[src/rtl/axi_split_pkg.sv]
// Shared FSM state, burst and response codes for the AXI write burst splitter.
package axi_split_pkg;

  typedef enum logic [2:0] {
    IDLE,
    ADDR,
    DATA,
    RESP,
    BRSP
  } state_e;

  typedef enum logic [1:0] {
    BURST_FIXED = 2'b00,
    BURST_INCR  = 2'b01,
    BURST_WRAP  = 2'b10
  } burst_e;

  localparam logic [1:0] RESP_OKAY   = 2'b00;
  localparam logic [1:0] RESP_SLVERR = 2'b10;
  localparam logic [1:0] RESP_DECERR = 2'b11;

  // Response codes are ordered by severity, so the worst is the numeric max.
  function automatic logic [1:0] resp_max(input logic [1:0] a,
                                          input logic [1:0] b);
    return (a > b) ? a : b;
  endfunction

endpackage

[src/rtl/axi_wr_burst_splitter.sv]
// Splits upstream AXI write bursts into single-beat downstream writes,
// one outstanding at a time, merging beat responses into one upstream B.
module axi_wr_burst_splitter
  import axi_split_pkg::*;
#(
  parameter int AXI_DATA_WIDTH = 512,
  parameter int AXI_ADDR_WIDTH = 31,
  parameter int AXI_TID_WIDTH  = 1
) (
  input  logic                        clk,
  input  logic                        reset,
  input  logic                        s_axi_awvalid,
  output logic                        s_axi_awready,
  input  logic [AXI_ADDR_WIDTH-1:0]   s_axi_awaddr,
  input  logic [AXI_TID_WIDTH-1:0]    s_axi_awid,
  input  logic [7:0]                  s_axi_awlen,
  input  logic [2:0]                  s_axi_awsize,
  input  logic [1:0]                  s_axi_awburst,
  input  logic                        s_axi_wvalid,
  output logic                        s_axi_wready,
  input  logic [AXI_DATA_WIDTH-1:0]   s_axi_wdata,
  input  logic [AXI_DATA_WIDTH/8-1:0] s_axi_wstrb,
  input  logic                        s_axi_wlast,
  output logic                        s_axi_bvalid,
  input  logic                        s_axi_bready,
  output logic [AXI_TID_WIDTH-1:0]    s_axi_bid,
  output logic [1:0]                  s_axi_bresp,
  output logic                        m_axi_awvalid,
  input  logic                        m_axi_awready,
  output logic [AXI_ADDR_WIDTH-1:0]   m_axi_awaddr,
  output logic [AXI_TID_WIDTH-1:0]    m_axi_awid,
  output logic [7:0]                  m_axi_awlen,
  output logic [2:0]                  m_axi_awsize,
  output logic [1:0]                  m_axi_awburst,
  output logic                        m_axi_wvalid,
  input  logic                        m_axi_wready,
  output logic [AXI_DATA_WIDTH-1:0]   m_axi_wdata,
  output logic [AXI_DATA_WIDTH/8-1:0] m_axi_wstrb,
  output logic                        m_axi_wlast,
  input  logic                        m_axi_bvalid,
  output logic                        m_axi_bready,
  input  logic [AXI_TID_WIDTH-1:0]    m_axi_bid,
  input  logic [1:0]                  m_axi_bresp
);

  localparam int AW = AXI_ADDR_WIDTH;
  localparam logic [AW-1:0] ONE = AW'(1);

  state_e state_q, state_d;
  logic [AW-1:0] addr_q, addr_d, addr_nxt, step, wmask;
  logic [AXI_TID_WIDTH-1:0] id_q, id_d;
  logic [7:0] len_q, len_d, cnt_q, cnt_d;
  logic [2:0] size_q, size_d;
  logic [1:0] burst_q, burst_d, resp_q, resp_d;
  logic aw_hs, w_hs, b_hs, last_beat;
  logic unused_bid;

  assign unused_bid = ^m_axi_bid;

  assign aw_hs = s_axi_awvalid & s_axi_awready;
  assign w_hs = (state_q == DATA) & s_axi_wvalid & m_axi_wready;
  assign b_hs = (state_q == RESP) & m_axi_bvalid;
  assign last_beat = (cnt_q == len_q);

  // WRAP keeps the upper bits and lets the low bits roll over the window.
  assign step = ONE << size_q;
  assign wmask = ((AW'(len_q) + ONE) << size_q) - ONE;

  always_comb begin
    unique case (burst_q)
      BURST_FIXED: addr_nxt = addr_q;
      BURST_WRAP:  addr_nxt = (addr_q & ~wmask) | ((addr_q + step) & wmask);
      default:     addr_nxt = addr_q + step;
    endcase
  end

  always_ff @(posedge clk or posedge reset) begin
    if (reset) state_q <= IDLE;
    else       state_q <= state_d;
  end

  always_comb begin
    state_d = state_q;
    unique case (state_q)
      IDLE: if (aw_hs) state_d = ADDR;
      ADDR: if (m_axi_awready) state_d = DATA;
      DATA: if (w_hs) state_d = RESP;
      RESP: if (b_hs) state_d = last_beat ? BRSP : ADDR;
      BRSP: if (s_axi_bready) state_d = IDLE;
      default: state_d = IDLE;
    endcase
  end

  always_comb begin
    s_axi_awready = 1'b0;
    m_axi_awvalid = 1'b0;
    m_axi_wvalid  = 1'b0;
    s_axi_wready  = 1'b0;
    m_axi_bready  = 1'b0;
    s_axi_bvalid  = 1'b0;
    unique case (state_q)
      IDLE: s_axi_awready = ~reset;
      ADDR: m_axi_awvalid = 1'b1;
      DATA: begin
        m_axi_wvalid = s_axi_wvalid;
        s_axi_wready = m_axi_wready;
      end
      RESP: m_axi_bready = 1'b1;
      BRSP: s_axi_bvalid = 1'b1;
      default: ;
    endcase
  end

  assign m_axi_awaddr  = addr_q;
  assign m_axi_awid    = id_q;
  assign m_axi_awlen   = 8'd0;
  assign m_axi_awsize  = size_q;
  assign m_axi_awburst = BURST_INCR;
  assign m_axi_wdata   = s_axi_wdata;
  assign m_axi_wstrb   = s_axi_wstrb;
  assign m_axi_wlast   = 1'b1;
  assign s_axi_bid     = id_q;
  assign s_axi_bresp   = resp_q;

  always_comb begin
    addr_d  = addr_q;
    id_d    = id_q;
    len_d   = len_q;
    size_d  = size_q;
    burst_d = burst_q;
    cnt_d   = cnt_q;
    resp_d  = resp_q;
    if (aw_hs) begin
      addr_d  = s_axi_awaddr;
      id_d    = s_axi_awid;
      len_d   = s_axi_awlen;
      size_d  = s_axi_awsize;
      burst_d = s_axi_awburst;
      cnt_d   = 8'd0;
      resp_d  = RESP_OKAY;
    end
    // A misplaced wlast is reported as SLVERR but the burst still runs out.
    if (w_hs && (s_axi_wlast != last_beat))
      resp_d = resp_max(resp_q, RESP_SLVERR);
    if (b_hs) begin
      resp_d = resp_max(resp_q, m_axi_bresp);
      if (!last_beat) begin
        cnt_d  = cnt_q + 8'd1;
        addr_d = addr_nxt;
      end
    end
  end

  always_ff @(posedge clk or posedge reset) begin
    if (reset) begin
      addr_q  <= '0;
      id_q    <= '0;
      len_q   <= '0;
      size_q  <= '0;
      burst_q <= '0;
      cnt_q   <= '0;
      resp_q  <= RESP_OKAY;
    end else begin
      addr_q  <= addr_d;
      id_q    <= id_d;
      len_q   <= len_d;
      size_q  <= size_d;
      burst_q <= burst_d;
      cnt_q   <= cnt_d;
      resp_q  <= resp_d;
    end
  end

endmodule

[config.mk]
export PLATFORM = asap7
export DESIGN_NAME = axi_wr_burst_splitter
export DESIGN_NICKNAME = d
export VERILOG_FILES = /design/src/rtl/axi_split_pkg.sv /design/src/rtl/axi_wr_burst_splitter.sv
export SDC_FILE = /design/constraint.sdc
export NUM_CORES = 1
export LEC_CHECK = 0
export BUFFER_PORTS_ARGS = -buffer_cell BUFx2_ASAP7_75t_R
export CORE_AREA = 1 1 41.8 42
export CORNER = BC
export CTS_CLUSTER_DIAMETER = 40
export CTS_CLUSTER_SIZE = 30
export DETAILED_ROUTE_END_ITERATION = 8
export DIE_AREA = 0 0 42.8 43
export PLACE_DENSITY_LB_ADDON = 0.2
export SYNTH_ARGS = -nofsm -noshare
export SYNTH_HDL_FRONTEND = slang
export SYNTH_SLANG_ARGS = --single-unit
[constraint.sdc]
# times in ps, capacitances in fF
create_clock -name clk -period 490 [get_ports clk]
set_input_delay 73.5 -clock clk [delete_from_list [all_inputs] [get_ports clk]]
set_output_delay 73.5 -clock clk [all_outputs]
set_load 10 [all_outputs]
==> out/results.ini <==
[clock_tree]
ctsHoldBuffers = 0
clock_latency_ps = 46
cts_buffers = 9
cts_htree_levels = 3
cts_root_buf = BUFx8
post_cts_resized = 0
postCtsSetupRepairBufs = 0
cts.path.max_buffers = 2
cts_tree = done
cts_sinks = 58
clkSlewWorstSetupHoldPaths_ps = 13

[cells_and_area]
drive_above_1_share = 0.366
diodes = 0
seqCellArea_um2 = 22.0
utilization = 0.0616
layout.nets = 1426
nFillCells = 6008
synthToLayoutAreaGrowth_pct = -17.5
multi_input_area_um2 = 52.8

[timing]
fin_skew_ps = 3.04
setup-violations-final = 0
whs_ps = 41.9
hold_violations = 0
rsz0062_at_grt = false
fin_setup_tns_ps = 0
maxClockFrequency_mhz = 2320
period_minus_slack_ps = 432
period_share = 0.881
tightestPinTransition_ps = 154
slew_viol_final = 0
max_slew_margin = 0.517

[synthesis]
synth_most_common_cell = BUFx2
synth-seq-area-share = 0.177
synth-simple-area-share = 0.152
ys_ff_latch = 58
async_reset_ff_frac = 1.00
synth_comb_area_leader = buffers and inverters
synth-xor-area-share = 0.0465
synth_fa_ha_area_frac = 0.00540
syn-instance-count = 1234
synth.top_cell.area_share = 0.366
synth.distinct_cells = 44
synth_ff_type = DFFASRHQNx1
syn_area_per_cell_um2 = 0.101
synth_top_area_cell = BUFx2
synthTopCellsByArea = BUFx2, DFFASRHQNx1, AO21x1
syn_area_um2 = 124
yosys-top-cells-count = BUFx2, AO21x1, INVx1
synth_warnings = 1
synth_compound_area_frac = 0.222

[critical_path]
cp_slowest_cell = DFFASRHQNx1
worstPathMaxFanout = 12
start_kind = flop
worstSetupPathType = flop to flop
crit_chain = AND3x1 > INVx1 > FAx1 > FAx1 > AND2x2 > OR5x1 > OA211x2 > OA211x2 > MAJx2 > OR2x2 > NOR3x1 > AO32x1 > AO22x1
critPathCaptureType = flop
cp_slowest_stage_delay_ps = 70
cp.required_ps = 521
arrival_ps = 463
rr_worst_depth = 13

[grt]
grt_remaining_overflow = 0
grt_pass1_vias = 7733
grt_pass1_wl_um = 7780
grt_util_all_layers = 0.0391
grt_max_degree = 59

[route]
via_count = 8635
drt_iter0_drc = 209
drc = 0
dr.pass1.iters = 3
via_per_inst = 7.36
ant_nets = 0
wl_per_cell_um = 5.35
wirelength_um = 6280

[die]
die_height_um = 43
initial_core_util = 0.0747
io_pins = 1264
fp.dieArea_um2 = 1840
fp-row-count = 151
fp.dieW_um = 42.8
core_um2 = 1660

[placed_design]
place_congestion = 0.511
port_buffers = 99
hpwl_um = 5200

[flow_run]
maxCapViolCount = 0

[power_and_ir_drop]
powerDensity_nw_per_um2 = 20500
p_leak_nw = 51.5
finalPower_mw = 2.10
peakVddDrop_mv = 3.17

[status]
status = completed

[worst_hold_path]
min_path_type = primary input to flop
hold_depth = 2

[sequential cells by signal, indices dropped and copies added, names as in the netlist]
name	count
m_axi_awaddr	31
cnt_q	8
len_q	8
m_axi_awsize	3
state_q	3
burst_q	2
s_axi_bresp	2
m_axi_awid	1
[final cells by class]
cell class                      count  area share
Tap cell                          378       0.108
Sequential cell                    58       0.215
Tie cell                           69      0.0295
Inverter                           62      0.0266
Clock inverter                      5     0.00427
Multi-Input combinational cell    479       0.515
Clock buffer                       11      0.0184
Timing Repair Buffer              112      0.0838
[worst max-delay path, delay by kind of cell (launching register included)]
kind	cells	cell delay, ps
AO/OA/AOI/OAI	4	96
flip-flops	1	70
AND/OR/NAND/NOR	5	128
adder cells (fa/ha/maj)	3	103
buffers and inverters	1	15
[kinds of logic (layout without fill, tap and decap cells)]
| family | count (synthesis) | in the layout |
|---|---|---|
| fa+ha+maj | 4 | 4 |
| xor+xnor | 36 | 36 |
| other cells | 2 | 69 |
| compound gates | 238 | 238 |
| simple gates | 201 | 201 |
| flops | 58 | 58 |
| buf+inv | 695 | 190 |
[where the power goes]
group	internal (mW)	leakage, nW	total, mW	switching, mW
Combinational	0.661	43.1	1.51	0.847
Sequential	0.261	6.48	0.392	0.132
Clock	0.105	1.97	0.196	0.0904
Total	1.03	51.5	2.10	1.07
[final timing paths]
path	from	end	slack (ps)
setup / recovery	m_axi_awsize[1]$_DFFE_PP0P_	m_axi_awaddr[21]$_DFFE_PP0P_	58
hold / removal	s_axi_awburst[0]	burst_q[0]$_DFFE_PP0P_	42
setup reg to reg	m_axi_awsize[1]$_DFFE_PP0P_	m_axi_awaddr[21]$_DFFE_PP0P_	58
hold reg to reg	m_axi_awaddr[17]$_DFFE_PP0P_	m_axi_awaddr[17]$_DFFE_PP0P_	44
max in group asynchronous	reset	m_axi_awaddr[4]$_DFFE_PP0P_	390
min in group asynchronous	reset	m_axi_awaddr[22]$_DFFE_PP0P_	45
[metrics by stage]
stage	cells	worst slack, ps	cell area [µm²]
2_1_floorplan	1301	83.0	127
3_3_place_gp	1157	56.5	99.9
3_5_place_dp	1158	56.1	100
4_1_cts	1174	52.1	102
5_1_grt	1174	42.6	102
6_report	1174	58.1	102
[placed cells by master (no fill, tap or decap), drive strengths merged, types with 3 or more instances in the layout]
master,n
OR4,10
NOR3,6
OR2,16
AOI211,4
AND4,12
AND3,31
AND5,3
AOI22,5
OA21,39
AO221,13
OR3,30
AOI21,18
AO32,25
AND2,36
TIEHI,60
BUF,123
NOR2,18
AO211,4
OR5,7
INV,67
XOR2,6
OA211,18
XNOR2,30
NAND2,31
TIELO,9
OAI21,26
OA22,3
DFFASRHQN,58
AO21,62
AO22,12
[metal layers]
metal	routed length [µm]	part of all wire	global-route usage
M3	1740	0.28	0.0457
M5	954	0.15	0.0328
M4	1190	0.19	0.0402
M2	1860	0.30	0.0635
M6	504	0.080	0.0318
M7	30	0.0048	0.00153
(Power assumes the default switching activity.)
